## src/rtl/vend_pkg.sv

```systemverilog
// Shared vending definitions: coin encodings and values, stock bit indices,
// payout FSM states and a coin-value helper.
package vend_pkg;

  typedef enum logic [1:0] {
    COIN_NONE = 2'b00,
    COIN_1    = 2'b01,
    COIN_2    = 2'b10,
    COIN_5    = 2'b11
  } coin_sel_e;

  localparam int unsigned COIN_VAL_1 = 1;
  localparam int unsigned COIN_VAL_2 = 2;
  localparam int unsigned COIN_VAL_5 = 5;

  localparam int unsigned STOCK_IDX_1 = 0;
  localparam int unsigned STOCK_IDX_2 = 1;
  localparam int unsigned STOCK_IDX_5 = 2;

  typedef enum logic [2:0] {
    ST_IDLE,
    ST_SELECT,
    ST_REQ,
    ST_GAP,
    ST_DONE,
    ST_ERROR
  } payout_state_e;

  function automatic int unsigned coin_value(logic [1:0] sel);
    case (sel)
      COIN_1:  coin_value = COIN_VAL_1;
      COIN_2:  coin_value = COIN_VAL_2;
      COIN_5:  coin_value = COIN_VAL_5;
      default: coin_value = 0;
    endcase
  endfunction

endpackage

```

## src/rtl/payout_coin_pick.sv

```systemverilog
// Greedy coin choice: largest stocked denomination not exceeding the amount
// still owed, or COIN_NONE when nothing qualifies.
module payout_coin_pick
  import vend_pkg::*;
#(
  parameter int unsigned AMT_W = 8
) (
  input  logic [AMT_W-1:0] remaining,
  input  logic [2:0]       stock_empty,
  output logic [1:0]       coin_sel_c
);

  always_comb begin
    coin_sel_c = COIN_NONE;
    if (remaining >= AMT_W'(COIN_VAL_5) && !stock_empty[STOCK_IDX_5]) begin
      coin_sel_c = COIN_5;
    end else if (remaining >= AMT_W'(COIN_VAL_2) && !stock_empty[STOCK_IDX_2]) begin
      coin_sel_c = COIN_2;
    end else if (remaining >= AMT_W'(COIN_VAL_1) && !stock_empty[STOCK_IDX_1]) begin
      coin_sel_c = COIN_1;
    end
  end

endmodule

```

## src/rtl/change_payout_ctrl.sv

```systemverilog
// Change payout sequencer: pays an amount one coin at a time over a hopper
// req/ack handshake. Optional hopper ack timeout under `PAYOUT_TIMEOUT_EN.
module change_payout_ctrl
  import vend_pkg::*;
#(
  parameter int unsigned AMT_W          = 8,
  parameter int unsigned HOPPER_TIMEOUT = 1000
) (
  input  logic             clk,
  input  logic             reset,
  input  logic             start,
  input  logic [AMT_W-1:0] amount,
  input  logic [2:0]       stock_empty,
  output logic             coin_req,
  output logic [1:0]       coin_sel,
  input  logic             coin_ack,
  output logic             busy,
  output logic             done,
  output logic             error,
  output logic [AMT_W-1:0] paid,
  output logic [AMT_W-1:0] remaining
);

  payout_state_e    state_q, state_d;
  logic [AMT_W-1:0] remaining_q, remaining_d;
  logic [AMT_W-1:0] paid_q, paid_d;
  logic [1:0]       coin_sel_q, coin_sel_d;
  logic             coin_req_q, coin_req_d;
  logic             busy_q, busy_d;
  logic             done_q, done_d;
  logic             error_q, error_d;
  logic [1:0]       pick_sel;
  logic [AMT_W-1:0] coin_val;

`ifdef PAYOUT_TIMEOUT_EN
  localparam int unsigned CNT_W = (HOPPER_TIMEOUT > 1) ? $clog2(HOPPER_TIMEOUT) : 1;
  logic [CNT_W-1:0] cnt_q, cnt_d;
`else
  logic unused_timeout_cfg;
  assign unused_timeout_cfg = (HOPPER_TIMEOUT == 32'd0);
`endif

  payout_coin_pick #(.AMT_W(AMT_W)) u_pick (
    .remaining  (remaining_q),
    .stock_empty(stock_empty),
    .coin_sel_c (pick_sel)
  );

  assign coin_val = AMT_W'(coin_value(coin_sel_q));

  always_comb begin
    state_d     = state_q;
    remaining_d = remaining_q;
    paid_d      = paid_q;
    coin_sel_d  = coin_sel_q;
    coin_req_d  = coin_req_q;
    busy_d      = busy_q;
    done_d      = 1'b0;
    error_d     = error_q;
`ifdef PAYOUT_TIMEOUT_EN
    cnt_d       = cnt_q;
`endif
    case (state_q)
      ST_IDLE, ST_ERROR: begin
        if (start) begin
          remaining_d = amount;
          paid_d      = '0;
          error_d     = 1'b0;
          busy_d      = 1'b1;
          state_d     = ST_SELECT;
        end
      end
      ST_SELECT: begin
        if (remaining_q == '0) begin
          done_d  = 1'b1;
          busy_d  = 1'b0;
          state_d = ST_DONE;
        end else if (pick_sel == COIN_NONE) begin
          error_d = 1'b1;
          busy_d  = 1'b0;
          state_d = ST_ERROR;
        end else begin
          coin_sel_d = pick_sel;
          coin_req_d = 1'b1;
          state_d    = ST_REQ;
`ifdef PAYOUT_TIMEOUT_EN
          cnt_d      = '0;
`endif
        end
      end
      ST_REQ: begin
        if (coin_ack) begin
          remaining_d = remaining_q - coin_val;
          paid_d      = paid_q + coin_val;
          coin_req_d  = 1'b0;
          coin_sel_d  = COIN_NONE;
          state_d     = ST_GAP;
        end
`ifdef PAYOUT_TIMEOUT_EN
        // Last allowed request cycle without ack: give up on this coin.
        else if (cnt_q == CNT_W'(HOPPER_TIMEOUT - 1)) begin
          coin_req_d = 1'b0;
          coin_sel_d = COIN_NONE;
          error_d    = 1'b1;
          busy_d     = 1'b0;
          state_d    = ST_ERROR;
        end else begin
          cnt_d = cnt_q + CNT_W'(1);
        end
`endif
      end
      ST_GAP:  state_d = ST_SELECT;
      ST_DONE: state_d = ST_IDLE;
      default: begin
        coin_req_d = 1'b0;
        coin_sel_d = COIN_NONE;
        busy_d     = 1'b0;
        state_d    = ST_IDLE;
      end
    endcase
  end

  always_ff @(posedge clk or posedge reset) begin
    if (reset) begin
      state_q     <= ST_IDLE;
      remaining_q <= '0;
      paid_q      <= '0;
      coin_sel_q  <= COIN_NONE;
      coin_req_q  <= 1'b0;
      busy_q      <= 1'b0;
      done_q      <= 1'b0;
      error_q     <= 1'b0;
`ifdef PAYOUT_TIMEOUT_EN
      cnt_q       <= '0;
`endif
    end else begin
      state_q     <= state_d;
      remaining_q <= remaining_d;
      paid_q      <= paid_d;
      coin_sel_q  <= coin_sel_d;
      coin_req_q  <= coin_req_d;
      busy_q      <= busy_d;
      done_q      <= done_d;
      error_q     <= error_d;
`ifdef PAYOUT_TIMEOUT_EN
      cnt_q       <= cnt_d;
`endif
    end
  end

  assign coin_req  = coin_req_q;
  assign coin_sel  = coin_sel_q;
  assign busy      = busy_q;
  assign done      = done_q;
  assign error     = error_q;
  assign paid      = paid_q;
  assign remaining = remaining_q;

endmodule

```

## config.mk

```make
export PLATFORM = ihp-sg13g2
export DESIGN_NAME = change_payout_ctrl
export DESIGN_NICKNAME = d
export VERILOG_FILES = /design/src/rtl/vend_pkg.sv /design/src/rtl/payout_coin_pick.sv /design/src/rtl/change_payout_ctrl.sv
export SDC_FILE = /design/constraint.sdc
export NUM_CORES = 1
export LEC_CHECK = 0
export ABC_AREA = 0
export BUFFER_PORTS_ARGS = -buffer_cell sg13g2_buf_4
export CAP_MARGIN = 20
export CORE_UTILIZATION = 50
export DETAILED_ROUTE_END_ITERATION = 10
export HOLD_SLACK_MARGIN = 0.02
export PLACE_DENSITY = 0.77
export SYNTH_ARGS = -nofsm -noshare
export SYNTH_HDL_FRONTEND = slang
export SYNTH_SLANG_ARGS = --single-unit
```

## constraint.sdc

```tcl
create_clock -name clk -period 1.1 [get_ports clk]
set_input_delay 0.22 -clock clk [delete_from_list [all_inputs] [get_ports clk]]
set_output_delay 0.22 -clock clk [all_outputs]
set_load 0.005 [all_outputs]
```

# After elaboration in Yosys (flattened, before gate mapping)
# Index checks and enable logic that the tools add are counted.
dict set report op_classes {
  eq_ne 14
  reduce_logical 19
  order_cmp 3
  n_mux 33
  bitwise_logic 2
  addsub 2
}
# operator n
set op_table {}
lappend op_table {{8-bit two-way mux} 4}
lappend op_table {{8-bit one-hot mux with 2 select lines} 2}
lappend op_table {{1-bit two-way mux} 12}
lappend op_table {{3-bit two-way mux} 4}
lappend op_table {{3-bit one-hot mux with 4 select lines} 1}
lappend op_table {{2-bit two-way mux} 5}
lappend op_table {{2-bit != test, second input constant} 5}
lappend op_table {{3-bit one-hot mux with 3 select lines} 1}
lappend op_table {{8-bit adder} 1}
lappend op_table {{8-bit by 1-bit greater-or-equal comparator with 1-bit output, second input constant} 1}
lappend op_table {{8-bit by 2-bit greater-or-equal comparator with 1-bit output, second input constant} 1}
lappend op_table {{8-bit by 3-bit greater-or-equal comparator with 1-bit output, second input constant} 1}
lappend op_table {{8-bit zero test} 1}
lappend op_table {{4-bit AND reduction} 2}
lappend op_table {{8-bit subtractor} 1}
lappend op_table {{3-bit by 2-bit == test with 1-bit output, second input constant} 2}
lappend op_table {{3-bit == test, second input constant} 2}
lappend op_table {{1-bit one-hot mux with 3 select lines} 2}
lappend op_table {{2-bit one-hot mux with 3 select lines} 1}
lappend op_table {{3-bit AND reduction} 2}
lappend op_table {{2-bit == test, second input constant} 2}
lappend op_table {{2-bit nonzero test} 2}
lappend op_table {{4-bit OR reduction} 1}
lappend op_table {{3-bit by 1-bit == test with 1-bit output, second input constant} 1}
lappend op_table {{11 further kinds} 16}
dict set report totals {
  regBits 25
  output_inout_bits 22
  wordCells 81
  input_bits 15
}

# Longest topological paths before layout
# Gate-level depths: netlist of the first run.
dict set report depth {
  ltp_word 9
  mapped_depth 7
  depth_no_buf 5
}

# By module
# Synthesis of the first run repeated with hierarchy kept, for this count alone.
dict set report hier_totals {
  cells_unflattened 201
  hier_area_um2 2890.0
}
# module instances cells_per_inst seq_area_each_um2 area_each_um2
set modules_own_cells {}
lappend modules_own_cells {change_payout_ctrl 1 184 1224.7 2734.0}
lappend modules_own_cells {payout_coin_pick 1 17 0.0 156.0}

# Worst setup path after synthesis of the first run
# No wires, ideal clock.
dict set report synth_timing {
  path_type {flip-flop to flip-flop}
  startpoint {register remaining_q[3] (netlist: remaining[3])}
  endpoint {register coin_sel_q[0] (netlist: coin_sel[0])}
  required_time_ns 0.978
  arrival_time_ns 1.040
  n_path_buf 0
  synth_period_minus_slack_ns 1.161
  setup_ns 0.122
  stages_incl_launch_ff 6
  setup_slack_ns -0.061
  path_cell_list {dfrbpq_1 nor4_2 nand2_2 o21ai_1 a21o_2 mux2_1}
}
dict set report synth_via {
  elab_chain_cells 8
  elab_cells_between_ends 17
  classes_between {3 x order compare; 2 x eq/ne; 6 x mux; 6 x reduce/logical}
}
# item line_no
set synth_lines {}
lappend synth_lines {{from (decl)} change_payout_ctrl.sv:25} ;# logic [AMT_W-1:0] remaining_q, remaining_d;
lappend synth_lines {{from (signal assigned)} change_payout_ctrl.sv:138} ;# remaining_q <= remaining_d;
lappend synth_lines {{8-bit by 1-bit greater-or-equal comparator with 1-bit output} payout_coin_pick.sv:19} ;# end else if (remaining >= AMT_W'(COIN_VAL_1) && !stock_empty[STOCK_IDX_1]) begin
lappend synth_lines {{1-bit logical AND} payout_coin_pick.sv:19}
lappend synth_lines {{1-bit two-way mux} payout_coin_pick.sv:19}
lappend synth_lines {{2-bit two-way mux} payout_coin_pick.sv:17} ;# end else if (remaining >= AMT_W'(COIN_VAL_2) && !stock_empty[STOCK_IDX_2]) begin
lappend synth_lines {{2-bit two-way mux} payout_coin_pick.sv:15} ;# if (remaining >= AMT_W'(COIN_VAL_5) && !stock_empty[STOCK_IDX_5]) begin
lappend synth_lines {{2-bit two-way mux / 2-bit zero test (equally long branches)} change_payout_ctrl.sv:78} ;# end else if (pick_sel == COIN_NONE) begin
lappend synth_lines {{2-bit two-way mux / 2-bit != test (equally long branches)} --}
lappend synth_lines {{2-bit one-hot mux with 3 select lines / 4-bit AND reduction (equally long branches)} --}
lappend synth_lines {{to (signal assigned)} change_payout_ctrl.sv:140} ;# coin_sel_q <= coin_sel_d;
lappend synth_lines {{to (decl)} change_payout_ctrl.sv:27} ;# logic [1:0] coin_sel_q, coin_sel_d;
# Parallel ways exist; a longest one is shown, timed or not. The select of a mux whose other input is x is not followed.
# A chain may end at the register's enable or synchronous reset.

# Worst setup path after layout of the first run
dict set report layout_timing {
  startpoint {register remaining_q[6] (netlist: remaining[6])}
  endpoint {register coin_sel_q[0] (netlist: coin_sel[0])}
}
# Same word-level chain as after synthesis.

==> impl_metrics.csv, run 1 <==
group,metric,value,unit
floorplanning,row_count,19,
final_layout,drive_gt1_share,26.4,%
final_layout,final_common_cell,"buf_4",
power_and_ir_drop,p_clk_share,8.6,%
route,dr.pass1.iters,4,
final_layout,area_growth_syn_to_layout,37.8,%
yosys,synth.area.top_cells,"dfrbpq_1, o21ai_1, a21oi_1",
global_route,grt_pass1_wl,10400,um
power_and_ir_drop,finalPower,0.00439,W
power_and_ir_drop,power_frac_seq,43.5,%
sta,finalHoldViolations,0,
min_path,hold_path.class,"in -> reg",
setup_path,cp.arrival,1.18,ns
clock_tree,cts_htree_levels,2,
setup_path,crit_start,"remaining[6]",
global_route,grt_pass1_vias,1707,
setup_path,critPathMaxFanout,3,
clock_tree,cts_buffers,5,
final_layout,design_area,3970,um^2
clock_tree,cts-root-buf,"buf_4",
yosys,netlist.area_leader.share,42.5,%
sta,rsz0062_at_grt,"yes",
yosys,synth_seq_cells,25,
setup_path,cp-end-kind,"flip-flop",
sta,min_period_over_period,100,%
final_layout,layout_common_cells,"buf_4, buf_1, o21ai_1",
status,violations,"setup timing",
floorplanning,die-area,12300,um^2
final_layout,fin_cells,295,
route,drt_wl_total,6830,um
power_and_ir_drop,switchingPower,0.00149,W
floorplanning,num_io_pins,37,
route,final_antenna_net_count,0,
setup_path,reg2reg_to,"coin_sel[0]",
yosys,synth_top_cell_by_area,"dfrbpq_1",
setup_path,cp.required,1.18,ns
flow_run,drv_cap,0,
sta,drv_fanout,0,
floorplanning,dieHeight,111,um
yosys,syn_nets,217,
min_path,min_to,"remaining[0]",
final_layout,fin_nets,309,
yosys,yosysWarnings,1,
setup_path,critPathLaunchType,"flip-flop",
placed_design,port_buffers,36,
route,vias_per_cell,6.20,
power_and_ir_drop,p_leak,118,nW
global_route,antenna_found_initial,0,
yosys,ys.flop_type,"dfrbpq_1",
status,outcome,"finished, violations left",
floorplanning,nWellTaps,0,
sta,fmax,0.908,GHz
route,dr.first_iter.drc_count,142,
floorplanning,fp.dieW,111,um
clock_tree,clock_latency,0.20,ns
yosys,synthCells,202,
route,post_drt_wl_per_cell,23.1,um
min_path,hp-start,"amount[0]",
final_layout,diodes,0,
placed_design,hpwl,5340,um
clock_tree,cts_max_path_buffers,2,
clock_tree,cts.sinks,25,
clock_tree,tritoncts,"built",
power_and_ir_drop,p_int,0.00290,W
min_path,hold_depth,3,
floorplanning,core_region_area,5410,um^2
power_and_ir_drop,power_density,1110,nW/um^2
yosys,yosysUniqueCellTypes,28,
sta,post-route-min-period,1.10,ns
sta,tightest_slew,0.270,ns
power_and_ir_drop,peakVddDrop,8570,uV
power_and_ir_drop,comb_power_share,47.9,%
yosys,syn_area_per_cell,14.3,um^2
sta,whs,0.221,ns
setup_path,r2r_setup_slack,-0.0009,ns
sta,fin_tns_setup,-0.000902,ns
setup_path,criticalPathCategory,"reg -> reg",
setup_path,r2r_cells,6,
clock_tree,clk_pin_slew,0.05,ns
floorplanning,start_util,53.2,%
route,drc,0,
power_and_ir_drop,sw_frac_of_total,33.9,%
placed_design,gp_congestion,0.474,
setup_path,rr_startpoint,"remaining[6]",
route,vias,1828,
sta,setup_slack,-0.000902,ns
sta,slew_violations,0,
global_route,grt_use_total,7.55,%
sta,slew_headroom,89.2,%
sta,fin_skew,0.00362,ns
global_route,grt_max_degree,9,
placed_design,placed_area,3720,um^2
global_route,grt.overflow.total,0,
sta,setup_violations,1,
placed_design,dp_cells,276,
yosys,yosysSeqAreaShare,42.5,%
yosys,netlist_area,2880,um^2
timing repair:
action                     4_1_cts  5_1_grt
hold endpoints to repair         0        0
setup endpoints to repair        3       21
pin swaps                        2       14
resized for setup                3       21
setup buffers                    1       11
hold buffers                     0        0
per-layer routing:
metal	up-vias	wire length, um	track usage [%]
Metal5	-	0	0
Metal4	0	385	0
Metal3	75	2850	11.4
Metal2	837	3590	19.8
Metal1	916	-	-
cell usage after synthesis (all sizes together), types with 3 or more instances:
| cell type | count |
|---|---|
| nor2b | 4 |
| nor2 | 13 |
| mux2 | 5 |
| a21o | 7 |
| nor4 | 3 |
| nand3 | 10 |
| a21oi | 18 |
| buf | 6 |
| nand2 | 16 |
| and2 | 12 |
| dfrbpq | 25 |
| nor3 | 4 |
| a22oi | 10 |
| nand2b | 13 |
| inv | 17 |
| nand4 | 6 |
| o21ai | 23 |
through the flow:
step,worst slack (ns),utilization [%]
4_1_cts,0.00282,70.5
6_report,-0.000902,73.3
3_5_place_dp,-0.0385,68.7
2_1_floorplan,-0.0248,-
3_3_place_gp,0.0205,68.7
5_1_grt,-0.0814,73.3
how the worst max path moves through the flow:
stage	slack, ns	to
after floorplan	-0.02	coin_sel[0]
after global routing	-0.08	coin_sel[0]
after global placement	0.02	coin_sel[0]
final	-0.0009	coin_sel[0]
after CTS	0.003	remaining[6]
after detailed placement	-0.04	remaining[6]
kinds of logic (layout without fill, tap and decap cells):
group | count (synthesis) | after routing | synth area share, %
compound gates | 60 | 60 | 20.8
simple gates | 86 | 86 | 27.0
xor+xnor | 3 | 3 | 1.51
buf+inv | 23 | 116 | 5.04
mux | 5 | 5 | 3.15
flops | 25 | 25 | 42.5
critical path, stage by stage, from the launching register on:
cell	delay [ns]
dfrbpq_2	0.20
nor4_2	0.21
buf_2	0.14
nand3_1	0.10
mux2_1	0.17
o21ai_1	0.05
mux2_1	0.11
final cells by class:
class                           count  area (um^2)
Clock buffer                        5         72.6
Inverter                           17         92.5
Multi-Input combinational cell    154         1580
Timing Repair Buffer               91          971
Sequential cell                    25         1230
Clock inverter                      3         16.3
Fill cell                         250         1440
flip-flops by register name (all words and copies together), names as in the netlist:
register / flops
coin_req: 1
remaining: 8
error: 1
state_q: 3
paid: 8
busy: 1
coin_sel: 2
done: 1
power groups by stage:
stage	Clock (W)	Sequential, W	Combinational, W
after detailed placement	0	0.00190	0.00191
after floorplan	0	0.00187	0.00104
final	0.000378	0.00191	0.00210
after global routing	0.000422	0.00194	0.00231
after CTS	0.000387	0.00188	0.00193
after global placement	0	0.00187	0.00187
(Power assumes the default switching activity.)
==> run 2: changes to the inputs <==
Settings changed: MAX_ROUTING_LAYER set to Metal4.
Clock period 1.1 ns to 1 ns, I/O delays scaled along.
==> impl_metrics.csv, run 2 (synthesis results as in run 1) <==
group,metric,value,unit
status,outcome,"finished, violations left",
status,violations,"setup timing",
clock_tree,hold_buffers,0,
clock_tree,cts-root-buf,"buf_4",
global_route,grt_use_total,12.2,%
floorplanning,start_util,53.2,%
global_route,grt_use_metal3,12.5,%
power_and_ir_drop,peakVddDrop,21000,uV
sta,fin_skew,0.00525,ns
floorplanning,row_count,19,
sta,post-route-min-period,1.16,ns
placed_design,port_buffers,36,
floorplanning,core_region_area,5410,um^2
setup_path,path_cells,"buf_1 > and2_1 > a22oi_1 > buf_2 > a21o_1 > mux2_1 > a22oi_1",
clock_tree,cts_buffers,5,
global_route,grt_pass1_vias,1906,
sta,setup_violations,22,
global_route,grt_max_degree,9,
power_and_ir_drop,p_leak,101,nW
final_layout,final_common_cell,"buf_1",
power_and_ir_drop,power_frac_seq,36.2,%
floorplanning,fp.dieW,111,um
floorplanning,nWellTaps,0,
floorplanning,dieHeight,111,um
placed_design,dp_cells,298,
route,drt_wl_total,8200,um
min_path,hp-start,"amount[0]",
setup_path,criticalPathCategory,"reg -> reg",
clock_tree,cts.sinks,25,
final_layout,fill_cells,196,
power_and_ir_drop,sw_frac_of_total,34.0,%
final_layout,area_growth_syn_to_layout,56.0,%
global_route,grt_pass1_wl,12000,um
sta,tightest_slew,0.244,ns
sta,slew_violations,0,
route,vias_per_cell,6.04,
setup_path,cp_common_cell,"a22oi_1",
global_route,top_usage_layer,"Metal2",
final_layout,drive_gt1_share,34.4,%
setup_path,reg2reg_to,"remaining[5]",
sta,slew_headroom,90.3,%
setup_path,r2r_cells,7,
final_layout,diodes,0,
setup_path,cp.required,1.07,ns
placed_design,gp_congestion,0.635,
route,drc,0,
setup_path,r2r_setup_slack,-0.16,ns
setup_path,cpMaxStageDelayCell,"dfrbpq_2",
clock_tree,tritoncts,"built",
power_and_ir_drop,power_density,1270,nW/um^2
clock_tree,cts_max_path_buffers,2,
setup_path,critPathMaxFanout,4,
sta,fmax,0.865,GHz
clock_tree,clock_latency,0.20,ns
route,dr.first_iter.drc_count,92,
placed_design,hpwl,5800,um
setup_path,rr_startpoint,"coin_sel[0]",
setup_path,cp-end-kind,"flip-flop",
floorplanning,num_io_pins,37,
min_path,hold_path.class,"in -> reg",
flow_run,drv_cap,0,
setup_path,critPathLaunchType,"flip-flop",
clock_tree,clk_pin_slew,0.05,ns
floorplanning,die-area,12300,um^2
power_and_ir_drop,switchingPower,0.00193,W
global_route,use_metal2,23.8,%
power_and_ir_drop,p_clk_share,7.6,%
min_path,hold_depth,3,
sta,finalHoldViolations,0,
sta,rsz0062_at_grt,"yes",
clock_tree,cts_htree_levels,2,
final_layout,fin_nets,345,
sta,drv_fanout,0,
setup_path,crit_end,"remaining[5]",
route,post_drt_wl_per_cell,24.8,um
route,dr.pass1.iters,4,
route,final_antenna_net_count,0,
global_route,metal4_usage,0,%
power_and_ir_drop,finalPower,0.00570,W
final_layout,layout_common_cells,"buf_1, buf_4, o21ai_1, buf_2, inv_1",
power_and_ir_drop,comb_power_share,56.2,%
global_route,antenna_found_initial,0,
route,vias,1999,
sta,min_period_over_period,116,%
setup_path,crit_start,"coin_sel[0]",
global_route,grt.overflow.total,0,
sta,setup_slack,-0.156,ns
setup_path,cp.arrival,1.23,ns
final_layout,fin_cells,331,
power_and_ir_drop,p_int,0.00376,W
setup_path,slowest_delay,0.21,ns
## run 2: changes by cell type in the layout (fill, tap and decap cells not counted), moves of 2 or more
cell / change
a21oi_2: +5
a21oi_1: -5
buf_1: +11
buf_2: +13
nor3_1: -2
dfrbpq_2: +4
buf_8: +11
nor3_2: +2
dfrbpq_1: -4
## run 2: how the worst min path moves through the flow
stage | endpoint | slack [ns]
2_1_floorplan | coin_req | 0.28
3_3_place_gp | error | 0.28
3_5_place_dp | coin_req | 0.29
4_1_cts | remaining[2] | 0.17
5_1_grt | remaining[0] | 0.16
6_report | remaining[0] | 0.18
## run 2: cell type report
class	count	area, um^2	share of cell area [%]
repair buffers	127	1440	32.1
inverters	17	92.5	2.06
flip-flops and latches	25	1240	27.6
clock buffers	5	72.6	1.61
multi-input cells	154	1630	36.3
clock inverters	3	16.3	0.363
## run 2: critical path, delay by kind of cell, from the launching register on
kind | cells | cell delay (ns)
flops | 1 | 0.21
mux | 1 | 0.18
simple gates | 1 | 0.08
compound gates | 3 | 0.35
buf+inv | 2 | 0.22
## run 2: through the flow
stage                     util [%]  setup WS, ns  hold WS, ns  area (um^2)  TNS [ns]
final                         83.0        -0.156        0.181         4490     -1.85
after global routing          83.0        -0.229        0.163         4490     -3.67
after CTS                     78.2       -0.0844        0.168         4230    -0.728
after detailed placement      72.3        -0.102        0.292         3920     -1.53
after global placement        72.3       -0.0729        0.282         3920    -0.819
after floorplan                  -        -0.125        0.277         2960    -0.253
## run 2: power by group through the flow
stage / clock network, W / logic [W] / registers, W
3_5_place_dp: 0 / 0.00232 / 0.00205
6_report: 0.000433 / 0.00320 / 0.00206
5_1_grt: 0.000492 / 0.00344 / 0.00209
2_1_floorplan: 0 / 0.00124 / 0.00207
4_1_cts: 0.000446 / 0.00259 / 0.00205
3_3_place_gp: 0 / 0.00223 / 0.00203
## run 2: metal layers
layer,vias up,wire [um]
Metal2,930,4370
Metal5,-,0
Metal3,85,3320
Metal4,0,500
Metal1,984,-
## run 2: timing repair
action | CTS | global route
pin swaps | 22 | 37
resized for setup | 16 | 44
setup buffers | 20 | 13
setup endpoints to repair | 23 | 25
==> run 3: changes to the inputs <==
Settings changed: ABC_AREA 0 to 1, CORE_UTILIZATION 50 to 49, CTS_BUF_LIST set to sg13g2_buf_16, SETUP_SLACK_MARGIN set to 0.5.
==> impl_metrics.csv, run 3 <==
group,metric,value,unit
yosys,yosysSeqAreaShare,46.1,%
yosys,synth.area.top_cells,"dfrbpq_1, nand2_1, nand3_1",
final_layout,final_common_cell,"buf_1",
sta,fin_tns_setup,-6.33,ns
yosys,ys.flop_type,"dfrbpq_1",
final_layout,layout_common_cells,"buf_1, buf_8, nand2_1",
route,vias_per_cell,6.56,
placed_design,dpl_worst_slack,-0.157,ns
clock_tree,clock_latency,0.14,ns
yosys,synthCells,196,
setup_path,r2r_setup_slack,-0.37,ns
route,final_antenna_net_count,0,
clock_tree,tritoncts,"built",
final_layout,drive_gt1_share,46.4,%
global_route,grt_use_total,12.7,%
setup_path,critPathMaxFanout,4,
final_layout,diodes,0,
sta,drv_fanout,0,
yosys,synthMostInstantiatedCell,"nand2_1",
sta,slew_violations,0,
setup_path,critPathLaunchType,"flip-flop",
global_route,grt_pass1_wl,12300,um
setup_path,criticalPathCategory,"reg -> reg",
clock_tree,cts.sinks,25,
setup_path,rr_startpoint,"coin_sel[0]",
global_route,grt_pass1_vias,1867,
route,dr.first_iter.drc_count,297,
yosys,yosysUniqueCellTypes,24,
sta,finalHoldViolations,0,
final_layout,fin_nets,363,
setup_path,reg2reg_to,"remaining[7]",
route,dr.pass1.iters,4,
floorplanning,dieHeight,109,um
floorplanning,start_util,50.7,%
placed_design,gp_congestion,0.602,
sta,setup_violations,24,
route,drt_wl_total,11400,um
final_layout,final_util,97.2,%
floorplanning,fp.dieW,109,um
route,wl_metal4,1800,um
min_path,hold_path.class,"in -> async",
sta,slew_headroom,90.9,%
yosys,synth_common_cells,"nand2_1, dfrbpq_1, inv_1",
global_route,grt_max_degree,9,
global_route,antenna_found_initial,0,
yosys,synth_seq_cells,25,
sta,post-route-min-period,1.37,ns
power_and_ir_drop,finalPower,0.00836,W
route,vias,2291,
clock_tree,clk_pin_slew,0.02,ns
floorplanning,core_region_area,5240,um^2
sta,tightest_slew,0.228,ns
sta,setup_slack,-0.368,ns
placed_design,port_buffers,36,
power_and_ir_drop,peakVddDrop,25000,uV
route,wl_metal3,4030,um
clock_tree,cts_htree_levels,2,
power_and_ir_drop,p_leak,91.6,nW
clock_tree,cts-root-buf,"buf_16",
yosys,netlist_area,2660,um^2
setup_path,slowest_delay,0.21,ns
yosys,syn_nets,211,
sta,fin_skew,0.00233,ns
floorplanning,row_count,19,
power_and_ir_drop,power_density,1640,nW/um^2
setup_path,path_cells,"buf_4 > inv_4 > nor2_1 > buf_1 > o21ai_1 > nand2_1 > nand4_1 > nand2_1 > nand2_1 > nand2_1 > nand2_1",
setup_path,r2r_cells,11,
sta,min_period_over_period,137,%
final_layout,area_growth_syn_to_layout,91.5,%
status,outcome,"finished, violations left",
sta,rsz0062_at_grt,"yes",
clock_tree,cts_buffers,5,
status,violations,"setup timing",
route,post_drt_wl_per_cell,32.6,um
yosys,synth_top_cell_by_area,"dfrbpq_1",
yosys,yosysWarnings,1,
yosys,netlist.area_leader.share,46.1,%
setup_path,cp_common_cell,"nand2_1",
floorplanning,num_io_pins,37,
flow_run,drv_cap,0,
global_route,grt.overflow.total,0,
floorplanning,nWellTaps,0,
placed_design,dp_cells,294,
setup_path,cpMaxStageDelayCell,"dfrbpq_2",
floorplanning,die-area,11800,um^2
setup_path,cp-end-kind,"flip-flop",
setup_path,cp.required,1.01,ns
sta,fmax,0.731,GHz
route,metal2Wirelength,5540,um
yosys,syn_area_per_cell,13.6,um^2
clock_tree,hold_buffers,0,
final_layout,fin_cells,349,
setup_path,cp.arrival,1.38,ns
placed_design,hpwl,4720,um
route,drc,0,
clock_tree,cts_max_path_buffers,2,
==> run 3: how the worst max path moves through the flow <==
stage / start / end / slack [ns] / depth (start not counted)
finish: coin_sel[0] / remaining[7] / -0.37 / 11
global route: coin_sel[0] / remaining[7] / -0.46 / 11
global placement: state_q[0] / paid[5] / -0.10 / 8
detailed placement: state_q[0] / paid[5] / -0.16 / 8
CTS: state_q[2] / remaining[0] / -0.13 / 10
floorplan: state_q[2] / remaining[5] / -0.02 / 11
==> run 3: report_power, final <==
| group | switching, W | internal (W) | total (W) |
|---|---|---|---|
| clock | 0.000355 | 0.000739 | 0.00109 |
| combinational | 0.00238 | 0.00270 | 0.00508 |
| sequential | 0.000242 | 0.00195 | 0.00219 |
| total | 0.00298 | 0.00538 | 0.00836 |
==> run 3: worst max-delay path, delay by kind of cell, from the launching register on <==
kind / cells / cell delay, ns
AND/OR/NAND/NOR: 7 / 0.70
buffers and inverters: 3 / 0.26
flip-flops: 1 / 0.21
AO/OA/AOI/OAI: 1 / 0.07
==> run 3: final cells by class <==
cell class	instances	area [um^2]
multi-input combinational	141	1440
clock buffer	5	227
inverter	28	205
clock inverter	3	16.3
sequential	25	1260
fill	60	149
timing repair buffer	147	1940
==> run 3: layer usage <==
layer	track usage [%]	vias to the layer above	share of wire (%)
Metal5	-	-	0
Metal4	0.202	0	16
Metal3	11.9	240	35
Metal2	26.2	1088	49
Metal1	-	963	-
==> run 3: what timing repair did <==
action,CTS,global route
endpoints found under the hold margin,0,0
setup buffers,26,21
gates resized for setup,74,50
pin swaps,16,15
endpoints found under the setup margin,53,47
==> run 3: logic make-up after synthesis <==
logic type | synth area share (%)
compound gates | 11.4
xor+xnor | 2.18
buf+inv | 7.17
flops | 46.1
simple gates | 33.2
==> run 3: per-stage QoR <==
step                area, um^2  hold slack [ns]
floorplan                 2730            0.274
global placement          3730            0.279
detailed placement        3730            0.284
CTS                       4610            0.270
global route              5090            0.273
finish                    5090            0.280
